The PDK used here is IHP SG13G2 with a modified .lib file: the timing, capacitance and power values were changed, while the .lef, .gds and wire RC files are unchanged. All results below are for the modified .lib, and differ from what the original PDK gives.

===== config.mk =====
export PLATFORM = ihp-sg13g2
export DESIGN_NAME = exp_uart
export DESIGN_NICKNAME = d
export VERILOG_FILES = /design/src/rtl/exp_uart.sv
export SDC_FILE = /design/constraint.sdc
export NUM_CORES = 1
export LEC_CHECK = 0
export ABC_CLOCK_PERIOD_IN_PS = 1600
export BUFFER_PORTS_ARGS = -buffer_cell sg13g2_buf_2
export CORE_UTILIZATION = 55
export CTS_BUF_LIST = sg13g2_buf_4
export CTS_CLUSTER_SIZE = 6
export DETAILED_ROUTE_END_ITERATION = 10
export LIB_FILES = /design/modified/sg13g2_stdcell_typ_1p20V_25C.lib
export PLACE_DENSITY_LB_ADDON = 0.15
export SKIP_CTS_REPAIR_TIMING = 1
export SLEW_MARGIN = 20
export SYNTH_ARGS = -nofsm -noshare
export SYNTH_HDL_FRONTEND = slang
export SYNTH_SLANG_ARGS = --single-unit

===== constraint.sdc =====
create_clock -name clk -period 1.6 [get_ports clk]
set_input_delay 0.08 -clock clk [delete_from_list [all_inputs] [get_ports clk]]
set_output_delay 0.08 -clock clk [all_outputs]
set_load 0.01 [all_outputs]

===== src/rtl/exp_uart.sv =====
// exp_uart -- expansion-port serial card for the Z80 motherboard bus.
//
// An 8N1 UART answering at I/O ports &F8xx, BASE..BASE+3 (BASE[1:0] ignored):
//   0 DATA   R: received byte           W: transmit byte
//   1 STATUS b0 RXRDY, b1 TXE, b2 TXIDLE, b3 RXOVR, b4 FERR, b5 TXOVR, b7 irq
//            (read-only; reading it clears b3..b5)
//   2 CTRL   b0 RXIE, b1 TXIE, b7 LOOP
//   3 DIV    bit time = 16*(DIV+1) ce_16 ticks
// Optional feature macro: EXP_UART_IRQ_EN. When it is defined, the interrupt
// enables are stored and irq = (RXIE & RXRDY) | (TXIE & TXE). When it is not
// defined, irq is tied low and CTRL b0/b1 read back as 0.
//
// Ports:
//   clk, reset       system clock; asynchronous active-high reset
//   ce_16            16 MHz enable; all serial timing advances only on it
//   cpu_addr/dout    Z80 address and write data
//   iorq, rd, wr, m1 Z80 bus controls (active-high); iorq&m1 is never selected
//   cpu_din          read data, 8'hFF when not driving (the bus is ANDed)
//   irq              level interrupt request
//   rxd, txd         serial lines, idle high
module exp_uart #(
  parameter logic [7:0] BASE      = 8'hE0,
  parameter logic [7:0] DIV_RESET = 8'd103
) (
  input  logic        clk,
  input  logic        reset,
  input  logic        ce_16,
  input  logic [15:0] cpu_addr,
  input  logic [7:0]  cpu_dout,
  input  logic        iorq,
  input  logic        rd,
  input  logic        wr,
  input  logic        m1,
  output logic [7:0]  cpu_din,
  output logic        irq,
  input  logic        rxd,
  output logic        txd
);

  typedef enum logic [1:0] {S_IDLE, S_START, S_DATA, S_STOP} ser_state_t;

  // ---------------- bus interface ----------------
  logic       sel, rd_act, wr_act, rd_act_q, wr_act_q, rd_stb, wr_stb;
  logic [1:0] reg_q;
  logic [7:0] wdata_q;

  assign sel    = iorq & ~m1 & (cpu_addr[15:8] == 8'hF8) & (cpu_addr[7:2] == BASE[7:2]);
  assign rd_act = sel & rd;
  assign wr_act = sel & wr;
  // Strobes fire as the access ends; register index and write data are held
  // from the access itself because the address may already have moved on.
  assign rd_stb = rd_act_q & ~rd_act;
  assign wr_stb = wr_act_q & ~wr_act;

  // NOTE: sequential state uses non-blocking assignments so every register
  // samples the pre-edge values regardless of statement order.
  always_ff @(posedge clk or posedge reset) begin
    if (reset) begin
      rd_act_q <= 1'b0;
      wr_act_q <= 1'b0;
      reg_q    <= 2'd0;
      wdata_q  <= 8'd0;
    end else begin
      rd_act_q <= rd_act;
      wr_act_q <= wr_act;
      if (sel)    reg_q   <= cpu_addr[1:0];
      if (wr_act) wdata_q <= cpu_dout;
    end
  end

  logic wr_data, wr_ctrl, wr_div, rd_data, rd_status;
  assign wr_data   = wr_stb & (reg_q == 2'd0);
  assign wr_ctrl   = wr_stb & (reg_q == 2'd2);
  assign wr_div    = wr_stb & (reg_q == 2'd3);
  assign rd_data   = rd_stb & (reg_q == 2'd0);
  assign rd_status = rd_stb & (reg_q == 2'd1);

  // ---------------- registers and flags ----------------
  logic [7:0] hold, rx_buf, div_reg;
  logic       txe, rxrdy, rxovr, ferr, txovr, loop_en, rxie, txie;
  logic       tx_load, rx_stop_sample, rx_sync;
  logic [7:0] rx_sh;
  ser_state_t tx_state;

  always_ff @(posedge clk or posedge reset) begin
    if (reset) begin
      hold    <= 8'd0;
      rx_buf  <= 8'd0;
      div_reg <= DIV_RESET;
      txe     <= 1'b1;
      rxrdy   <= 1'b0;
      rxovr   <= 1'b0;
      ferr    <= 1'b0;
      txovr   <= 1'b0;
      loop_en <= 1'b0;
    end else begin
      if (rd_status) begin
        rxovr <= 1'b0;
        ferr  <= 1'b0;
        txovr <= 1'b0;
      end
      if (rd_data) rxrdy <= 1'b0;
      if (wr_ctrl) loop_en <= wdata_q[7];
      if (wr_div)  div_reg <= wdata_q;
      if (tx_load) txe <= 1'b1;
      // A load in the same clock frees the holding register for the new byte.
      if (wr_data) begin
        if (txe | tx_load) begin
          hold <= wdata_q;
          txe  <= 1'b0;
        end else begin
          txovr <= 1'b1;
        end
      end
      if (rx_stop_sample) begin
        if (rxrdy & ~rd_data) begin
          rxovr <= 1'b1;
        end else begin
          rx_buf <= rx_sh;
          rxrdy  <= 1'b1;
        end
        if (~rx_sync) ferr <= 1'b1;
      end
    end
  end

`ifdef EXP_UART_IRQ_EN
  always_ff @(posedge clk or posedge reset) begin
    if (reset) begin
      rxie <= 1'b0;
      txie <= 1'b0;
    end else if (wr_ctrl) begin
      rxie <= wdata_q[0];
      txie <= wdata_q[1];
    end
  end
`else
  assign rxie = 1'b0;
  assign txie = 1'b0;
`endif

  assign irq = (rxie & rxrdy) | (txie & txe);

  // ---------------- read mux ----------------
  logic [7:0] status;
  assign status = {irq, 1'b0, txovr, ferr, rxovr, (tx_state == S_IDLE) & txe, txe, rxrdy};

  always_comb begin
    cpu_din = 8'hFF;
    if (rd_act) begin
      case (cpu_addr[1:0])
        2'd0:    cpu_din = rx_buf;
        2'd1:    cpu_din = status;
        2'd2:    cpu_din = {loop_en, 5'd0, txie, rxie};
        default: cpu_din = div_reg;
      endcase
    end
  end

  // ---------------- transmitter ----------------
  logic [7:0] tx_pre, tx_div, tx_sh;
  logic [3:0] tx_tick;
  logic [2:0] tx_cnt;
  logic       txd_q, tx_tick_evt, tx_bit_end;

  assign tx_tick_evt = ce_16 & (tx_state != S_IDLE) & (tx_pre == tx_div);
  assign tx_bit_end  = tx_tick_evt & (tx_tick == 4'd15);
  // Loading straight out of STOP keeps back-to-back frames gapless.
  assign tx_load     = ~txe & ((tx_state == S_IDLE) | ((tx_state == S_STOP) & tx_bit_end));

  always_ff @(posedge clk or posedge reset) begin
    if (reset) begin
      tx_state <= S_IDLE;
      txd_q    <= 1'b1;
      tx_pre   <= 8'd0;
      tx_div   <= DIV_RESET;
      tx_tick  <= 4'd0;
      tx_cnt   <= 3'd0;
      tx_sh    <= 8'd0;
    end else begin
      if (ce_16 && tx_state != S_IDLE)
        tx_pre <= (tx_pre == tx_div) ? 8'd0 : tx_pre + 8'd1;
      if (tx_tick_evt) tx_tick <= tx_tick + 4'd1;
      // A new divisor is only picked up at a bit boundary.
      if (tx_bit_end) tx_div <= div_reg;
      if (tx_load) begin
        tx_state <= S_START;
        tx_sh    <= hold;
        txd_q    <= 1'b0;
        tx_pre   <= 8'd0;
        tx_tick  <= 4'd0;
        tx_div   <= div_reg;
      end else if (tx_bit_end) begin
        case (tx_state)
          S_START: begin
            tx_state <= S_DATA;
            txd_q    <= tx_sh[0];
            tx_cnt   <= 3'd0;
          end
          S_DATA: begin
            if (tx_cnt == 3'd7) begin
              tx_state <= S_STOP;
              txd_q    <= 1'b1;
            end else begin
              txd_q  <= tx_sh[1];
              tx_sh  <= {1'b0, tx_sh[7:1]};
              tx_cnt <= tx_cnt + 3'd1;
            end
          end
          default: tx_state <= S_IDLE;
        endcase
      end
    end
  end

  assign txd = loop_en ? 1'b1 : txd_q;

  // ---------------- receiver ----------------
  logic       rx_meta, rx_prev, rx_src, rx_tick_evt, rx_sample;
  logic [7:0] rx_pre, rx_div;
  logic [3:0] rx_tick;
  logic [2:0] rx_cnt;
  ser_state_t rx_state;

  assign rx_src      = loop_en ? txd_q : rxd;
  assign rx_tick_evt = ce_16 & (rx_state != S_IDLE) & (rx_pre == rx_div);
  // START samples half a bit after the edge; later states sample one bit on.
  assign rx_sample   = rx_tick_evt & (rx_tick == ((rx_state == S_START) ? 4'd7 : 4'd15));
  assign rx_stop_sample = rx_sample & (rx_state == S_STOP);

  always_ff @(posedge clk or posedge reset) begin
    if (reset) begin
      rx_meta  <= 1'b1;
      rx_sync  <= 1'b1;
      rx_prev  <= 1'b1;
      rx_state <= S_IDLE;
      rx_pre   <= 8'd0;
      rx_div   <= DIV_RESET;
      rx_tick  <= 4'd0;
      rx_cnt   <= 3'd0;
      rx_sh    <= 8'd0;
    end else begin
      rx_meta <= rx_src;
      rx_sync <= rx_meta;
      rx_prev <= rx_sync;
      if (ce_16 && rx_state != S_IDLE)
        rx_pre <= (rx_pre == rx_div) ? 8'd0 : rx_pre + 8'd1;
      if (rx_tick_evt) rx_tick <= rx_sample ? 4'd0 : rx_tick + 4'd1;
      case (rx_state)
        S_IDLE: if (rx_prev & ~rx_sync) begin
          rx_state <= S_START;
          rx_pre   <= 8'd0;
          rx_tick  <= 4'd0;
          rx_div   <= div_reg;
        end
        S_START: if (rx_sample) begin
          rx_state <= rx_sync ? S_IDLE : S_DATA;
          rx_cnt   <= 3'd0;
        end
        S_DATA: if (rx_sample) begin
          rx_sh <= {rx_sync, rx_sh[7:1]};
          if (rx_cnt == 3'd7) rx_state <= S_STOP;
          else                rx_cnt   <= rx_cnt + 3'd1;
        end
        default: if (rx_sample) rx_state <= S_IDLE;
      endcase
    end
  end

endmodule


===== ihp-sg13g2_excerpts/config.mk =====
# Some lines of ihp-sg13g2/config.mk
# A value set with ?= is a default, which the design's own settings replace.
export DONT_USE_CELLS += \
sg13g2_lgcp_1 \
sg13g2_sighold \
sg13g2_slgcp_1 \
sg13g2_dfrbp_2
export MIN_ROUTING_LAYER    ?= Metal2
export MAX_ROUTING_LAYER    ?= Metal5

===== ihp-sg13g2_excerpts/tech.lef =====
# Some lines of ihp-sg13g2/lef/sg13g2_tech.lef
LAYER Metal1
  TYPE ROUTING ;
  DIRECTION HORIZONTAL ;
  PITCH 0.42 ;
  WIDTH 0.16 ;
END Metal1
LAYER Metal2
  TYPE ROUTING ;
  DIRECTION VERTICAL ;
  PITCH 0.48 ;
  WIDTH 0.20 ;
END Metal2
LAYER Metal3
  TYPE ROUTING ;
  DIRECTION HORIZONTAL ;
  PITCH 0.42 ;
  WIDTH 0.20 ;
END Metal3
LAYER Metal4
  TYPE ROUTING ;
  DIRECTION VERTICAL ;
  PITCH 0.48 ;
  WIDTH 0.20 ;
END Metal4
LAYER Metal5
  TYPE ROUTING ;
  DIRECTION HORIZONTAL ;
  PITCH 0.42 ;
  WIDTH 0.20 ;
END Metal5
# Some lines of ihp-sg13g2/lef/sg13g2_stdcell.lef
SITE CoreSite
  CLASS CORE ;
  SIZE 0.48 BY 3.78 ;
END CoreSite

===== ihp-sg13g2_excerpts/setRC.tcl =====
# Some lines of ihp-sg13g2/setRC.tcl
# kohm/um and pF/um, for estimates until the routed wires are extracted.
set_layer_rc -layer Metal2 -resistance 2.53519E-03 -capacitance 1.69121E-04
set_layer_rc -layer Metal3 -resistance 1.54329E-03 -capacitance 1.82832E-04
set_layer_rc -layer Metal4 -resistance 6.31424E-04 -capacitance 1.66454E-04
set_layer_rc -layer Metal5 -resistance 6.84051E-04 -capacitance 8.57431E-05
set_wire_rc -signal -resistance 2.07259E-03 -capacitance 1.73072E-04
set_wire_rc -clock -resistance 2.48603E-03 -capacitance 1.44812E-04

===== ihp-sg13g2_excerpts/modified/cells.lib =====
/* Modified .lib (not the original IHP SG13G2 values) */
/* An excerpt, not the whole library; the values are the modified ones that the flow read. It holds,
   for a selection of cell families, the type with the most total area after synthesis of run 1.
   Some cells of the worst setup path after synthesis of run 1 are included. Delay tables are given
   for some arcs of that path, cut to the rows and columns near its slews and loads. Of an arc's
   conditions, only those that set its delay on the path are kept. The other tables are samples, cut
   to their first index points. Other cells, attributes and tables are omitted. */
/* /design/modified/sg13g2_stdcell_typ_1p20V_25C.lib (modified) */
library (sg13g2_stdcell_typ_1p20V_25C) {
  delay_model : table_lookup;
  capacitive_load_unit (1,pf);
  leakage_power_unit : "1pW";
  time_unit : "1ns";
  voltage_unit : "1V";
  nom_voltage : 1.2;
  power_lut_template (POWER_7x7ds1) {
    variable_1 : input_transition_time;
    variable_2 : total_output_net_capacitance;
  }
  lu_table_template (TIMING_DELAY_7x7ds1) {
    variable_1 : input_net_transition;
    variable_2 : total_output_net_capacitance;
  }
  power_lut_template (passive_POWER_7x1ds1) {
    variable_1 : input_transition_time;
  }
  cell (sg13g2_a21oi_1) {
    area : 9.072;
    cell_leakage_power : 91.5816;
    pin (Y) {
      direction : "output";
      function : "!((A1*A2)+B1)";
      timing () {
        related_pin : "A1";
        timing_sense : negative_unate;
        timing_type : combinational;
        cell_rise (TIMING_DELAY_7x7ds1) {
          index_1 ("0.0186, 0.0966, 0.174");
          index_2 ("0.001, 0.0234, 0.039");
          values ( \
            "0.0239242, 0.0911385, 0.137055", \
            "0.0370504, 0.107693, 0.153826", \
            "0.0442357, 0.121611, 0.168331" \
          );
        }
      }
    }
    pin (A1) {
      direction : "input";
      capacitance : 0.00277281;
      rise_capacitance : 0.00274705;
      fall_capacitance : 0.00279857;
    }
    pin (A2) {
      direction : "input";
      capacitance : 0.00280553;
      rise_capacitance : 0.00284815;
      fall_capacitance : 0.00276291;
    }
    pin (B1) {
      direction : "input";
      capacitance : 0.00264803;
      rise_capacitance : 0.0027129;
      fall_capacitance : 0.00258317;
    }
  }
  cell (sg13g2_and2_1) {
    area : 9.072;
    cell_leakage_power : 74.3094;
    pin (X) {
      direction : "output";
      function : "(A*B)";
      timing () {
        related_pin : "A";
        timing_sense : positive_unate;
        timing_type : combinational;
        cell_rise (TIMING_DELAY_7x7ds1) {
          index_1 ("0.0186, 0.0966, 0.174");
          index_2 ("0.001, 0.0234");
          values ( \
            "0.0324858, 0.0661902", \
            "0.0482587, 0.0824401", \
            "0.0586094, 0.0931956" \
          );
        }
      }
    }
    pin (A) {
      direction : "input";
      capacitance : 0.00231373;
      rise_capacitance : 0.00231538;
      fall_capacitance : 0.00231207;
    }
    pin (B) {
      direction : "input";
      capacitance : 0.00230787;
      rise_capacitance : 0.00235644;
      fall_capacitance : 0.00225929;
    }
  }
  cell (sg13g2_buf_1) {
    area : 7.2576;
    cell_leakage_power : 76.1187;
    pin (X) {
      direction : "output";
      function : "A";
    }
    pin (A) {
      direction : "input";
      capacitance : 0.00271607;
      rise_capacitance : 0.00275128;
      fall_capacitance : 0.00268086;
    }
  }
  cell (sg13g2_buf_8) {
    area : 23.5872;
    pin (X) {
      direction : "output";
      function : "A";
      timing () {
        related_pin : "A";
        timing_sense : positive_unate;
        timing_type : combinational;
        cell_rise (TIMING_DELAY_7x7ds1) {
          index_1 ("0.0186, 0.0966, 0.174");
          index_2 ("0.001, 0.1872");
          values ( \
            "0.0340809, 0.0785137", \
            "0.0571439, 0.102294", \
            "0.0721484, 0.118496" \
          );
        }
      }
    }
    pin (A) {
      direction : "input";
      capacitance : 0.0102789;
      rise_capacitance : 0.0104506;
      fall_capacitance : 0.0101073;
    }
  }
  cell (sg13g2_dfrbpq_1) {
    area : 48.9888;
    cell_leakage_power : 326.73;
    pin (Q) {
      direction : "output";
      function : "IQ";
      timing () {
        related_pin : "CLK";
        timing_sense : non_unate;
        timing_type : rising_edge;
        cell_rise (TIMING_DELAY_7x7ds1) {
          index_1 ("0.0186, 0.0966, 0.174");
          index_2 ("0.001, 0.0234");
          values ( \
            "0.139118, 0.197185", \
            "0.172556, 0.231135", \
            "0.195401, 0.253873" \
          );
        }
      }
    }
    pin (CLK) {
      direction : "input";
      capacitance : 0.00290816;
      rise_capacitance : 0.00311782;
      fall_capacitance : 0.00266357;
      internal_power () {
        rise_power (passive_POWER_7x1ds1) {
          index_1 ("0.0186, 0.0966, 0.174");
          values ( \
            "0.00740136, 0.00714254, 0.00716022" \
          );
        }
      }
    }
    pin (D) {
      direction : "input";
      capacitance : 0.0014906;
      rise_capacitance : 0.00148001;
      fall_capacitance : 0.00150121;
    }
    pin (RESET_B) {
      direction : "input";
      capacitance : 0.00534099;
      rise_capacitance : 0.00535142;
      fall_capacitance : 0.0053323;
    }
    ff (IQ,IQN) {
      clear : "RESET_B'";
      clocked_on : "CLK";
      next_state : "D";
    }
  }
  cell (sg13g2_inv_1) {
    area : 5.4432;
    cell_leakage_power : 65.5233;
    pin (Y) {
      direction : "output";
      function : "!(A)";
      timing () {
        related_pin : "A";
        timing_sense : negative_unate;
        timing_type : combinational;
        cell_rise (TIMING_DELAY_7x7ds1) {
          index_1 ("0.0186, 0.0966");
          index_2 ("0.001, 0.0234");
          values ( \
            "0.0148066, 0.0611258", \
            "0.02868, 0.0917129" \
          );
        }
      }
    }
    pin (A) {
      direction : "input";
      capacitance : 0.00266673;
      rise_capacitance : 0.00271486;
      fall_capacitance : 0.00261861;
    }
  }
  cell (sg13g2_mux2_1) {
    area : 18.144;
    cell_leakage_power : 182.291;
    pin (X) {
      direction : "output";
      function : "(!S*A0)+(S*A1)";
      timing () {
        related_pin : "S";
        timing_sense : negative_unate;
        timing_type : combinational;
        when : "(A0 * !A1)";
        cell_fall (TIMING_DELAY_7x7ds1) {
          index_1 ("0.0186, 0.0966");
          index_2 ("0.001, 0.0234");
          values ( \
            "0.0900946, 0.133045", \
            "0.111795, 0.154698" \
          );
        }
      }
      internal_power () {
        related_pin : "S";
        rise_power (POWER_7x7ds1) {
          index_1 ("0.0186, 0.0966, 0.174");
          index_2 ("0.001, 0.0234, 0.039");
          values ( \
            "0.00717065, 0.00747132, 0.00749305", \
            "0.00709849, 0.00738392, 0.00743005", \
            "0.00707384, 0.00730334, 0.007352" \
          );
        }
      }
    }
    pin (A0) {
      direction : "input";
      capacitance : 0.00322544;
      rise_capacitance : 0.00327469;
      fall_capacitance : 0.00317617;
    }
    pin (A1) {
      direction : "input";
      capacitance : 0.00334615;
      rise_capacitance : 0.0033952;
      fall_capacitance : 0.00329709;
    }
    pin (S) {
      direction : "input";
      capacitance : 0.00585836;
      rise_capacitance : 0.00591204;
      fall_capacitance : 0.00580467;
    }
  }
  cell (sg13g2_nand2_1) {
    area : 7.2576;
    cell_leakage_power : 59.3093;
    pin (Y) {
      direction : "output";
      function : "!(A*B)";
      internal_power () {
        related_pin : "B";
        rise_power (POWER_7x7ds1) {
          index_1 ("0.0186, 0.0966");
          index_2 ("0.001, 0.0234");
          values ( \
            "0.00143861, 0.00154742", \
            "0.00132611, 0.00144703" \
          );
        }
      }
    }
    pin (A) {
      direction : "input";
      capacitance : 0.0031168;
      rise_capacitance : 0.00316185;
      fall_capacitance : 0.00307176;
    }
    pin (B) {
      direction : "input";
      capacitance : 0.00321637;
      rise_capacitance : 0.00334371;
      fall_capacitance : 0.00308902;
    }
  }
  cell (sg13g2_nand4_1) {
    area : 10.8864;
    pin (Y) {
      direction : "output";
      function : "!(A*B*C*D)";
      timing () {
        related_pin : "D";
        timing_sense : negative_unate;
        timing_type : combinational;
        cell_fall (TIMING_DELAY_7x7ds1) {
          index_1 ("0.174, 0.3294");
          index_2 ("0.001, 0.0234");
          values ( \
            "0.07084, 0.175524", \
            "0.0853944, 0.198248" \
          );
        }
      }
    }
    pin (A) {
      direction : "input";
      capacitance : 0.00310071;
      rise_capacitance : 0.00313467;
      fall_capacitance : 0.00306675;
    }
    pin (B) {
      direction : "input";
      capacitance : 0.00325117;
      rise_capacitance : 0.00335554;
      fall_capacitance : 0.00314679;
    }
    pin (C) {
      direction : "input";
      capacitance : 0.0032714;
      rise_capacitance : 0.00338949;
      fall_capacitance : 0.0031533;
    }
    pin (D) {
      direction : "input";
      capacitance : 0.00323929;
      rise_capacitance : 0.00337097;
      fall_capacitance : 0.00310761;
    }
  }
  cell (sg13g2_nor2_1) {
    area : 7.2576;
    cell_leakage_power : 56.388;
    pin (Y) {
      direction : "output";
      function : "!(A+B)";
    }
    pin (A) {
      direction : "input";
      capacitance : 0.00322312;
      rise_capacitance : 0.00319291;
      fall_capacitance : 0.00325333;
    }
    pin (B) {
      direction : "input";
      capacitance : 0.0030942;
      rise_capacitance : 0.00317234;
      fall_capacitance : 0.00301606;
    }
  }
  cell (sg13g2_nor4_2) {
    area : 21.7728;
    pin (Y) {
      direction : "output";
      function : "!(A+B+C+D)";
      timing () {
        related_pin : "A";
        timing_sense : negative_unate;
        timing_type : combinational;
        cell_rise (TIMING_DELAY_7x7ds1) {
          index_1 ("0.0186, 0.0966");
          index_2 ("0.001, 0.0468, 0.078");
          values ( \
            "0.0678344, 0.23553, 0.348001", \
            "0.0833626, 0.251393, 0.364269" \
          );
        }
      }
    }
    pin (A) {
      direction : "input";
      capacitance : 0.00610441;
      rise_capacitance : 0.00603389;
      fall_capacitance : 0.00617492;
    }
    pin (B) {
      direction : "input";
      capacitance : 0.00606019;
      rise_capacitance : 0.0060418;
      fall_capacitance : 0.00607857;
    }
    pin (C) {
      direction : "input";
      capacitance : 0.00601238;
      rise_capacitance : 0.00604216;
      fall_capacitance : 0.00598261;
    }
    pin (D) {
      direction : "input";
      capacitance : 0.00586601;
      rise_capacitance : 0.0060618;
      fall_capacitance : 0.00567022;
    }
  }
  cell (sg13g2_o21ai_1) {
    area : 9.072;
    cell_leakage_power : 64.5864;
    pin (Y) {
      direction : "output";
      function : "!((A1+A2)*B1)";
      timing () {
        related_pin : "A1";
        timing_sense : negative_unate;
        timing_type : combinational;
        cell_fall (TIMING_DELAY_7x7ds1) {
          index_1 ("0.0186, 0.0966");
          index_2 ("0.001, 0.0234");
          values ( \
            "0.028269, 0.0862442", \
            "0.0446594, 0.107699" \
          );
        }
      }
    }
    pin (A1) {
      direction : "input";
      capacitance : 0.00380985;
      rise_capacitance : 0.00391452;
      fall_capacitance : 0.00370518;
    }
    pin (A2) {
      direction : "input";
      capacitance : 0.00377488;
      rise_capacitance : 0.00398612;
      fall_capacitance : 0.00356364;
    }
    pin (B1) {
      direction : "input";
      capacitance : 0.00362688;
      rise_capacitance : 0.00372857;
      fall_capacitance : 0.00352519;
    }
  }
  cell (sg13g2_or3_1) {
    area : 12.7008;
    cell_leakage_power : 101.196;
    pin (X) {
      direction : "output";
      function : "(A+B+C)";
      timing () {
        related_pin : "A";
        timing_sense : positive_unate;
        timing_type : combinational;
        cell_rise (TIMING_DELAY_7x7ds1) {
          index_1 ("0.0186, 0.0966, 0.174");
          index_2 ("0.001, 0.0234, 0.039");
          values ( \
            "0.0574552, 0.117655, 0.156557", \
            "0.0938434, 0.154395, 0.193261", \
            "0.118583, 0.180106, 0.218938" \
          );
        }
      }
    }
    pin (A) {
      direction : "input";
      capacitance : 0.00262017;
      rise_capacitance : 0.00263086;
      fall_capacitance : 0.0026095;
    }
    pin (B) {
      direction : "input";
      capacitance : 0.00255291;
      rise_capacitance : 0.00259002;
      fall_capacitance : 0.00251579;
    }
    pin (C) {
      direction : "input";
      capacitance : 0.00242711;
      rise_capacitance : 0.00252438;
      fall_capacitance : 0.00232985;
    }
  }
  cell (sg13g2_tielo) {
    area : 7.2576;
    cell_leakage_power : 52.0632;
    pin (L_LO) {
      direction : "output";
      function : "0";
    }
  }
  cell (sg13g2_xor2_1) {
    area : 14.5152;
    cell_leakage_power : 114.587;
    pin (X) {
      direction : "output";
      function : "(A^B)";
      timing () {
        related_pin : "A";
        timing_sense : non_unate;
        timing_type : combinational;
        cell_rise (TIMING_DELAY_7x7ds1) {
          index_1 ("0.0186, 0.0966, 0.174");
          index_2 ("0.001, 0.0234, 0.039");
          values ( \
            "0.0364102, 0.118214, 0.17424", \
            "0.0541506, 0.138736, 0.194945", \
            "0.065007, 0.156011, 0.21269" \
          );
        }
      }
    }
    pin (A) {
      direction : "input";
      capacitance : 0.00465367;
      rise_capacitance : 0.00470906;
      fall_capacitance : 0.00459827;
    }
    pin (B) {
      direction : "input";
      capacitance : 0.00415984;
      rise_capacitance : 0.00422558;
      fall_capacitance : 0.0040941;
    }
  }
}

Results with the modified .lib:
* Cells and area after synthesis of run 1, for the excerpt's cell types
Instances and area:
- dfrbpq_1 | count 112, total area 5486.7 um2
- mux2_1 | count 75, total area 1360.8 um2
- nand2_1 | count 39, total area 283.0 um2
- nor2_1 | count 39, total area 283.0 um2
- xor2_1 | count 17, total area 246.8 um2
- a21oi_1 | count 27, total area 244.9 um2
- o21ai_1 | count 24, total area 217.7 um2
- buf_1 | count 19, total area 137.9 um2
- inv_1 | count 20, total area 108.9 um2
- nand4_1 | count 10, total area 108.9 um2
- and2_1 | count 9, total area 81.6 um2
- buf_8 | count 2, total area 47.2 um2
- or3_1 | count 3, total area 38.1 um2
- nor4_2 | count 1, total area 21.8 um2
- tielo | count 1, total area 7.3 um2
- types not in the excerpt (19) | count 103, total area 1135.6 um2
- total | count 501, total area 9810.3 um2

* Cell delays on the worst setup path before layout of run 1
OpenSTA, ideal clock, no wires.
Start of the path: kind flip-flop to flip-flop, launch clock arrival 0.0000 ns
Arc by arc:
- dfrbpq_1 | timing arc CLK -> Q, transitions rise -> rise, slew at the input 0.0000 ns, fanout 7, load capacitance 0.0213 pF, cell delay 0.1837 ns
- o21ai_1 | timing arc A1 -> Y, transitions rise -> fall, slew at the input 0.0847 ns, fanout 4, load capacitance 0.0127 pF, cell delay 0.0747 ns
- nand2b_2 | timing arc A_N -> Y, transitions fall -> fall, slew at the input 0.0591 ns, fanout 2, load capacitance 0.0088 pF, cell delay 0.0682 ns
- nor4_2 | timing arc A -> Y, transitions fall -> rise, slew at the input 0.0248 ns, fanout 9, load capacitance 0.0290 pF, cell delay 0.1717 ns
- nand4_1 | timing arc D -> Y, transitions rise -> fall, slew at the input 0.1838 ns, fanout 3, load capacitance 0.0125 pF, cell delay 0.1257 ns
- nor2_2 | timing arc B -> Y, transitions fall -> rise, slew at the input 0.0991 ns, fanout 1, load capacitance 0.0104 pF, cell delay 0.0528 ns
- buf_8 | timing arc A -> X, transitions rise -> rise, slew at the input 0.0448 ns, fanout 8, load capacitance 0.0473 pF, cell delay 0.0529 ns
- mux2_1 | timing arc S -> X, transitions rise -> fall, slew at the input 0.0230 ns, fanout 1, load capacitance 0.0015 pF, cell delay 0.0923 ns
End of the path: arrival time 0.8220 ns, data required time 1.4951 ns, path slack 0.6731 ns

Results with the modified .lib:
==> flow_summary_export.csv, run 1 <==
group,metric,value,unit
critical_path,cp_max_fo,8,
floorplan,initial_core_util,57.4,%
placed_design,dp.final_hpwl,11700,um
global_routing,grt_pass1_wl,24800,um
floorplan,ios,42,
power,p_per_area,354,nW/um^2
timing,finalHoldViolations,0,
timing,finClkSkew,0.00717,ns
synthesis,yosysSeqAreaShare,55.9,%
synthesis,syn-num-nets,533,
power,ir_drop,6.21,mV
clocking,cts_sinks,112,
status,status,"finished, violations left",
floorplan,die-area,28400,um^2
timing,finalMaxSlewViolations,0,
detailed_routing,firstDrtPassIters,4,
clocking,cts-htree-levels,4,
placed_design,gp_congestion,0.582,
synthesis,synth.avg_cell_area,19.6,um^2
power,power.total,3710,uW
floorplan,fp.dieH,169,um
detailed_routing,vias_per_cell,6.49,
detailed_routing,wl_per_cell,26.6,um
final_layout,syn_to_final_growth,6.75,%
clocking,clk_latency,0.18,ns
global_routing,antenna_found_initial,0,
global_routing,grt_max_degree,17,
timing,period_minus_slack,1.10,ns
detailed_routing,drt-total-wl,15100,um
final_layout,drive_gt1_share,11.5,%
synthesis,yosysUniqueCellTypes,34,
clocking,clock_path_buffers,2,
timing,maxSlewHeadroom,91.8,%
min_path,hp-class,"input pin to register",
critical_path,worst_ep_arrival_time,1.17,ns
detailed_routing,route.vias.total,3677,
placed_design,dp_slack,0.540,ns
critical_path,critical_path_class,"register to register",
global_routing,overflow,0,
synthesis,synth-main-ff-cell,"dfrbpq_1",
timing,fmax,0.908,GHz
timing,rsz0062_at_grt,"false",
detailed_routing,ant_nets,0,
floorplan,die_w,169,um
run,cap_violations,0,
floorplan,core_area,17100,um^2
floorplan,rows,34,
final_layout,mostFrequentLayoutCells,"dfrbpq_1 (112), mux2_1 (75), buf_2 (40)",
timing,finalSetupViolations,0,
critical_path,cp-end-kind,"register",
final_layout,fin_nets,601,
critical_path,start_kind,"register",
timing,worstMarginPinSlew,0.207,ns
power,p_leak,0.396,uW
final_layout,layout_commonest_cell,"dfrbpq_1",
detailed_routing,first_iter_violations,190,
timing,fin_setup_tns,0,ns
detailed_routing,drc,0,
placed_design,port_buffers,40,
clocking,numCtsBuffers,17,
synthesis,ys_ff_latch,112,
critical_path,worst-endpoint-required,1.67,ns
synthesis,ys_warn_count,1,
synthesis,netlist_instances,501,
status,violations,"max-fanout violations",
clocking,cts_tree,"done",
clocking,clk_pin_slew,0.03,ns
synthesis,syn-cell-area,9810,um^2
final_layout,antenna_cells,0,
clocking,cts-root-buf,"buf_4",
timing,min_period_over_period,68.8,%
global_routing,grt_pass1_vias,3903,
global_routing,grt_util_all_layers,7.53,%
floorplan,taps,0,
timing,setup_ws,0.499,ns
timing,drv_fanout,1,
==> stage by stage <==
stage,area (um^2),instances,hold slack (ns),util [%]
after floorplan,9810,501,0.139,-
after global placement,10200,547,0.170,59.6
after global routing,10500,567,0.000542,61.3
final,10500,567,0.0324,61.3
after CTS,10400,564,-0.00989,61.0
after detailed placement,10200,547,0.170,59.6
==> where the power goes <==
| part | total, uW | switching [uW] | internal, uW |
|---|---|---|---|
| sequential | 2630 | 48.1 | 2590 |
| combinational | 193 | 122 | 70.7 |
| clock | 882 | 583 | 298 |
| total | 3710 | 754 | 2950 |
==> routing by layer <==
| layer | up-vias | part of all wire (%) | wire (um) | track usage, % |
|---|---|---|---|---|
| Metal1 | 1950 | - | - | - |
| Metal2 | 1680 | 52 | 7900 | 18.5 |
| Metal3 | 45 | 46 | 6950 | 12.2 |
| Metal4 | 2 | 1.5 | 222 | 0.0482 |
| Metal5 | - | 0.020 | 3 | 0 |
==> cells in the mapped netlist, drive strengths merged (5+ instances only) <==
library cell	count	area share (%)
a21o	5	0.65
a21oi	27	2.5
a22oi	5	0.55
and2	9	0.83
buf	26	2.3
dfrbpq	112	56
inv	20	1.1
mux2	76	14
nand2	39	2.9
nand2b	10	0.98
nand3	19	1.8
nand4	10	1.1
nor2	41	3.1
nor2b	5	0.46
nor3	13	1.2
nor4	7	0.89
o21ai	24	2.2
xnor2	15	2.2
xor2	17	2.5
==> worst paths after layout <==
| kind | start | to | slack (ns) | cells after the start |
|---|---|---|---|---|
| max | tx_pre[1] | tx_sh[2] | 0.50 | 7 |
| min | cpu_dout[4] | wdata_q[4] | 0.03 | 2 |
| max reg2reg | tx_pre[1] | tx_sh[2] | 0.50 | 7 |
| min reg2reg | rx_meta | rx_sync | 0.18 | 0 |
| max in group asynchronous | reset | rx_tick[2] | 1.08 | 5 |
| min in group asynchronous | reset | div_reg[0] | 0.09 | 2 |
==> worst max-delay path, stage by stage, from the launching register on <==
cell,delay (ns)
dfrbpq_1,0.22
xnor2_1,0.06
nor4_1,0.18
nand3_1,0.11
nor3_1,0.08
buf_1,0.14
mux2_1,0.13
mux2_1,0.07
==> cell families (layout without fill, tap and decap cells) <==
family / Yosys count / after routing / share of synthesized area (%)
DFF: 112 / 112 / 55.9
xor gates and xnor gates: 32 / 32 / 4.73
other: 1 / 1 / 0.0740
muxes: 76 / 76 / 14.1
and+or+nand+nor: 172 / 172 / 15.7
buffers and inverters: 46 / 112 / 3.46
AOI/OAI and AO/OA: 62 / 62 / 6.06
==> cell type report <==
cell class / instances / area, um^2
clock buffers: 17 / 247
multi-input cells: 342 / 3980
fillers: 839 / 6620
inverters: 20 / 111
tie cells: 1 / 7.26
flip-flops and latches: 112 / 5490
repair buffers: 75 / 644
No activity file was read; power rests on OpenSTA's default activity.
==> inputs of run 2 (changes only) <==
--- a/config.mk
+++ b/config.mk
@@ -5,9 +5,10 @@
 export SDC_FILE = /design/constraint.sdc
 export NUM_CORES = 1
 export LEC_CHECK = 0
-export ABC_CLOCK_PERIOD_IN_PS = 1600
+export ABC_AREA = 1
+export ABC_CLOCK_PERIOD_IN_PS = 1100
 export BUFFER_PORTS_ARGS = -buffer_cell sg13g2_buf_2
-export CORE_UTILIZATION = 55
+export CORE_UTILIZATION = 61
 export CTS_BUF_LIST = sg13g2_buf_4
 export CTS_CLUSTER_SIZE = 6
 export DETAILED_ROUTE_END_ITERATION = 10
==> constraint.sdc (replaced) <==
create_clock -name clk -period 1.1 [get_ports clk]
set_input_delay 0.055 -clock clk [delete_from_list [all_inputs] [get_ports clk]]
set_output_delay 0.055 -clock clk [all_outputs]
set_load 0.01 [all_outputs]
Results with the modified .lib:
==> flow_summary_export.csv, run 2 <==
group,metric,value,unit
min_path,whs_path_depth,3,
placed_design,port_buffers,40,
critical_path,worstReg2RegStart,"tx_state[0]",
critical_path,cp.buffers_inverters,4,
synthesis,synth.avg_cell_area,16.3,um^2
detailed_routing,drt-total-wl,15600,um
critical_path,path_cells,"o21ai_1, inv_4, and2_1, nand3_1, buf_4, nand2_2, nand3_1, buf_1, inv_1, nor2_2, nand2_1, nand2_1",
placed_design,dp_cells,660,
synthesis,syn-cell-area,9730,um^2
timing,period_minus_slack,0.947,ns
global_routing,antenna_found_initial,0,
clocking,cts-htree-levels,4,
detailed_routing,route.vias.total,4186,
critical_path,worstRegToRegCells,12,
clocking,numCtsBuffers,17,
critical_path,cp-end-kind,"register",
critical_path,worst-endpoint-required,1.18,ns
timing,maxSlewHeadroom,92.2,%
final_layout,syn_to_final_growth,9.34,%
critical_path,r2r_slack,0.15,ns
final_layout,layout_commonest_cell,"dfrbpq_1",
clocking,clk_latency,0.18,ns
synthesis,yosysMostFrequentCell,"dfrbpq_1",
clocking,clk_pin_slew,0.03,ns
detailed_routing,wl_metal2,8090,um
critical_path,timing.rr.end,"tx_sh[7]",
final_layout,instances_no_fill,689,
final_layout,mostFrequentLayoutCells,"dfrbpq_1 (112), nand2_1 (105), a21oi_1 (70)",
status,status,"finished, violations left",
synthesis,synth-main-ff-cell,"dfrbpq_1",
final_layout,n_fill_cell,743,
final_layout,multi_input_area,3660,um^2
critical_path,crit_family,"simple AND/OR/NAND/NOR gates",
timing,min_period_over_period,86.1,%
timing,finalSetupViolations,0,
floorplan,die_w,161,um
min_path,worstHoldStart,"cpu_addr[1]",
floorplan,die-area,26000,um^2
critical_path,start_kind,"register",
global_routing,overflow,0,
global_routing,grt_max_degree,17,
floorplan,rows,33,
timing,fmax,1.06,GHz
timing,rsz0062_at_grt,"false",
floorplan,ios,42,
global_routing,grt_pass1_wl,25600,um
global_routing,grt_util_all_layers,8.46,%
power,p_leak,0.307,uW
synthesis,ys_warn_count,1,
floorplan,initial_core_util,62.1,%
synthesis,syn-num-nets,629,
synthesis,yosysTopAreaCell,"dfrbpq_1",
global_routing,grt_pass1_vias,4250,
critical_path,worst_ep_arrival_time,1.02,ns
final_layout,drive_gt1_share,11.6,%
critical_path,crit_slowest_cell,"dfrbpq_1",
synthesis,ys_ff_latch,112,
clocking,cts-root-buf,"buf_4",
timing,finalHoldViolations,0,
detailed_routing,ant_nets,0,
floorplan,taps,0,
detailed_routing,routed-wl-metal4,387,um
timing,finClkSkew,0.00355,ns
min_path,hp-class,"input pin to register",
timing,finalMaxSlewViolations,0,
timing,drv_fanout,1,
power,p_per_area,526,nW/um^2
synthesis,netlist_instances,597,
synthesis,yosysUniqueCellTypes,32,
detailed_routing,routed-wl-metal3,7120,um
final_layout,regArea,5490,um^2
synthesis,synthTopCellsByCount,"dfrbpq_1 (112), nand2_1 (105), a21oi_1 (70), nor2_1 (66), inv_1 (62)",
placed_design,gp_congestion,0.579,
detailed_routing,vias_per_cell,6.08,
timing,fin_setup_tns,0,ns
status,violations,"max-fanout violations",
timing,setup_ws,0.153,ns
placed_design,dp.final_hpwl,12200,um
clocking,cts_sinks,112,
detailed_routing,first_iter_violations,213,
floorplan,core_area,15700,um^2
clocking,clock_path_buffers,2,
placed_design,dp_slack,0.104,ns
detailed_routing,firstDrtPassIters,4,
critical_path,critical_path_class,"register to register",
run,cap_violations,0,
clocking,cts_tree,"done",
critical_path,cp_max_fo,7,
min_path,min_to,"reg_q[1]",
critical_path,cpPeakStageDelay,0.22,ns
detailed_routing,wl_per_cell,22.6,um
final_layout,antenna_cells,0,
floorplan,fp.dieH,161,um
synthesis,synthTopCellsByArea,"dfrbpq_1 (56%), nand2_1 (7.8%), a21oi_1 (6.5%), nor2_1 (4.9%), inv_1 (3.5%)",
detailed_routing,drc,0,
final_layout,fin_nets,723,
power,ir_drop,14.3,mV
timing,worstMarginPinSlew,0.195,ns
synthesis,netlist.area_leader.share,56.4,%
synthesis,yosysSeqAreaShare,56.4,%
==> run 2: power breakdown <==
group	switching [uW]	internal, uW
Clock	829	433
Combinational	267	184
Sequential	112	3770
Total	1210	4390
==> run 2: cells by family after synthesis <==
logic type / count (synthesis) / synth area share (%)
flops: 112 / 56.4
simple gates: 271 / 22.9
mux: 8 / 1.49
buf+inv: 83 / 6.00
xor+xnor: 27 / 4.03
other cells: 1 / 0.0746
compound gates: 95 / 9.17
==> run 2: routing by layer <==
metal / GRT usage, % / share of wire, %
Metal5: 0 / 0
Metal4: 0.297 / 2.5
Metal3: 13.9 / 46
Metal2: 20.5 / 52
==> run 2: worst max path at each step <==
stage,startpoint,endpoint,slack [ns],depth (start not counted)
2_1_floorplan,reset,div_reg[0],0.14,1
3_3_place_gp,tx_state[0],tx_sh[3],0.18,9
3_5_place_dp,tx_state[0],tx_sh[7],0.10,11
4_1_cts,tx_state[0],tx_sh[7],0.1,11
5_1_grt,tx_state[0],tx_sh[7],0.06,12
6_report,tx_state[0],tx_sh[7],0.15,12
==> run 2: cell type report <==
class	instances	area share, %
timing repair buffer	93	8.18
inverter	65	3.53
clock buffer	17	2.32
tie	1	0.0682
sequential	112	51.6
multi-input combinational	401	34.4
==> run 2: worst min-delay path, stage by stage <==
cell	delay, ns
buf_2	0.05
inv_1	0.03
o21ai_1	0.03
==> run 2: stage by stage <==
stage	utilization [%]	area, um^2	hold slack [ns]	total power [uW]
2_1_floorplan	-	9740	0.109	4190
3_3_place_gp	65.0	10200	0.153	4310
3_5_place_dp	65.0	10200	0.156	4350
4_1_cts	66.6	10400	-0.0326	5620
5_1_grt	67.8	10600	0.0193	5850
6_report	67.8	10600	0.0298	5600
==> inputs of run 3 (changes only) <==
--- a/config.mk
+++ b/config.mk
@@ -5,7 +5,6 @@
 export SDC_FILE = /design/constraint.sdc
 export NUM_CORES = 1
 export LEC_CHECK = 0
-export ABC_AREA = 1
 export ABC_CLOCK_PERIOD_IN_PS = 1100
 export BUFFER_PORTS_ARGS = -buffer_cell sg13g2_buf_2
 export CORE_UTILIZATION = 61
Results with the modified .lib:
==> flow_summary_export.csv, run 3 (synthesis gave the netlist of run 1 again) <==
group,metric,value,unit
detailed_routing,route.vias.total,3740,
critical_path,start_kind,"register",
clocking,cts_sinks,112,
critical_path,cp_max_fo,8,
global_routing,busiest_layer,"Metal2",
critical_path,worstRegToRegCells,7,
timing,period_minus_slack,1.00,ns
final_layout,layout_commonest_cell,"dfrbpq_1",
status,violations,"max-fanout violations",
power,power.total,5390,uW
global_routing,metal4_usage,0,%
floorplan,core_area,15700,um^2
detailed_routing,firstDrtPassIters,4,
timing,finalMaxSlewViolations,0,
final_layout,design_area,10700,um^2
global_routing,grt_max_degree,17,
final_layout,drive_gt1_share,11.9,%
placed_design,dp.final_hpwl,11200,um
global_routing,overflow,0,
global_routing,grt_pass1_vias,3907,
detailed_routing,first_iter_violations,226,
timing,fmax,0.999,GHz
timing,finalHoldViolations,0,
final_layout,fin_nets,613,
clocking,cts-root-buf,"buf_4",
clocking,clk_pin_slew,0.03,ns
power,switching_share,20.0,%
power,p_int,4310,uW
final_layout,syn_to_final_growth,8.73,%
detailed_routing,vias_per_cell,6.46,
floorplan,ios,42,
min_path,worstHoldStart,"cpu_addr[3]",
power,p_leak,0.318,uW
status,status,"finished, violations left",
detailed_routing,ant_nets,0,
timing,worstMarginPinSlew,0.196,ns
global_routing,grtUsagemetal3,13.2,%
placed_design,gp_congestion,0.572,
final_layout,antenna_cells,0,
detailed_routing,wl_per_cell,25.5,um
critical_path,startpoint,"rx_state[0]",
timing,maxSlewHeadroom,92.2,%
timing,drv_fanout,1,
clocking,clk_latency,0.17,ns
power,p_per_area,505,nW/um^2
run,cap_violations,0,
detailed_routing,drc,0,
timing,rsz0062_at_grt,"false",
clocking,clock_path_buffers,2,
timing,min_period_over_period,91.0,%
clocking,cts-htree-levels,4,
timing,finalSetupViolations,0,
power,p_seq_share,71.0,%
floorplan,taps,0,
floorplan,initial_core_util,62.3,%
power,clkPwrFrac,23.6,%
min_path,min_to,"wr_act_q",
global_routing,grt_pass1_wl,24300,um
global_routing,antenna_found_initial,0,
timing,finClkSkew,0.00557,ns
critical_path,critical_path_class,"register to register",
final_layout,n_fill_cell,692,
floorplan,die-area,26200,um^2
timing,fin_setup_tns,0,ns
floorplan,fp.dieH,162,um
clocking,numCtsBuffers,17,
critical_path,worst_ep_arrival_time,1.07,ns
power,switchingPower,1080,uW
placed_design,placed_area,10200,um^2
final_layout,final_util,67.7,%
placed_design,port_buffers,40,
final_layout,mostFrequentLayoutCells,"dfrbpq_1 (112), mux2_1 (75), buf_2 (41)",
critical_path,worstReg2RegStart,"rx_state[0]",
min_path,whs_path_depth,3,
critical_path,timing.rr.end,"rx_sh[0]",
global_routing,grt_util_all_layers,7.96,%
floorplan,rows,33,
critical_path,worst-endpoint-required,1.17,ns
power,ir_drop,7.44,mV
min_path,hp-class,"input pin to register",
detailed_routing,drt-total-wl,14800,um
floorplan,die_w,162,um
global_routing,grt_util_metal2,19.3,%
clocking,cts_tree,"done",
critical_path,r2r_slack,0.1,ns
critical_path,cp-end-kind,"register",
power,power_frac_comb,5.4,%
run 3: power groups by stage:
stage / sequential (uW) / combinational [uW] / clock (uW)
CTS: 3820 / 273 / 1320
finish: 3820 / 292 / 1270
global placement: 3850 / 265 / 0
global route: 3830 / 335 / 1440
floorplan: 3840 / 194 / 0
detailed placement: 3860 / 270 / 0
run 3: routing by layer:
metal	wire length, um	up-vias	part of all wire (%)
Metal1	-	1974	-
Metal2	7560	1707	51
Metal5	0	-	0
Metal3	6860	59	46
Metal4	366	0	2.5
run 3: layout make-up:
class                      instances  area (um^2)  area share (%)
timing repair buffer              87          822            7.71
multi-input combinational        342         3990            37.4
tie                                1         7.26          0.0680
inverter                          20          111            1.04
sequential                       112         5490            51.4
clock buffer                      17          247            2.31
run 3: how the worst max path moves through the flow:
stage,endpoint,slack [ns],cells past startpoint
after global routing,rx_sh[0],0.02,7
final,rx_sh[0],0.1,7
after detailed placement,rx_buf[0],0.07,6
after global placement,tx_sh[6],0.09,7
after CTS,rx_buf[6],0.07,6
after floorplan,div_reg[0],0.14,1
run 3: stage by stage:
step                      cells  hold WS, ns  worst slack, ns
final                       579       0.0169           0.0986
after global routing        579      0.00380           0.0211
after CTS                   567      -0.0332           0.0731
after detailed placement    550        0.156           0.0694
after global placement      550        0.155           0.0917
after floorplan             501        0.114            0.140
run 3: critical path, cell delays in order (launching register included):
cell and delay (ns):
dfrbpq_1 0.23, o21ai_1 0.08, nand2b_2 0.07, nor4_2 0.12, buf_1 0.11, nand2_1 0.06, buf_1 0.12, mux2_1 0.10
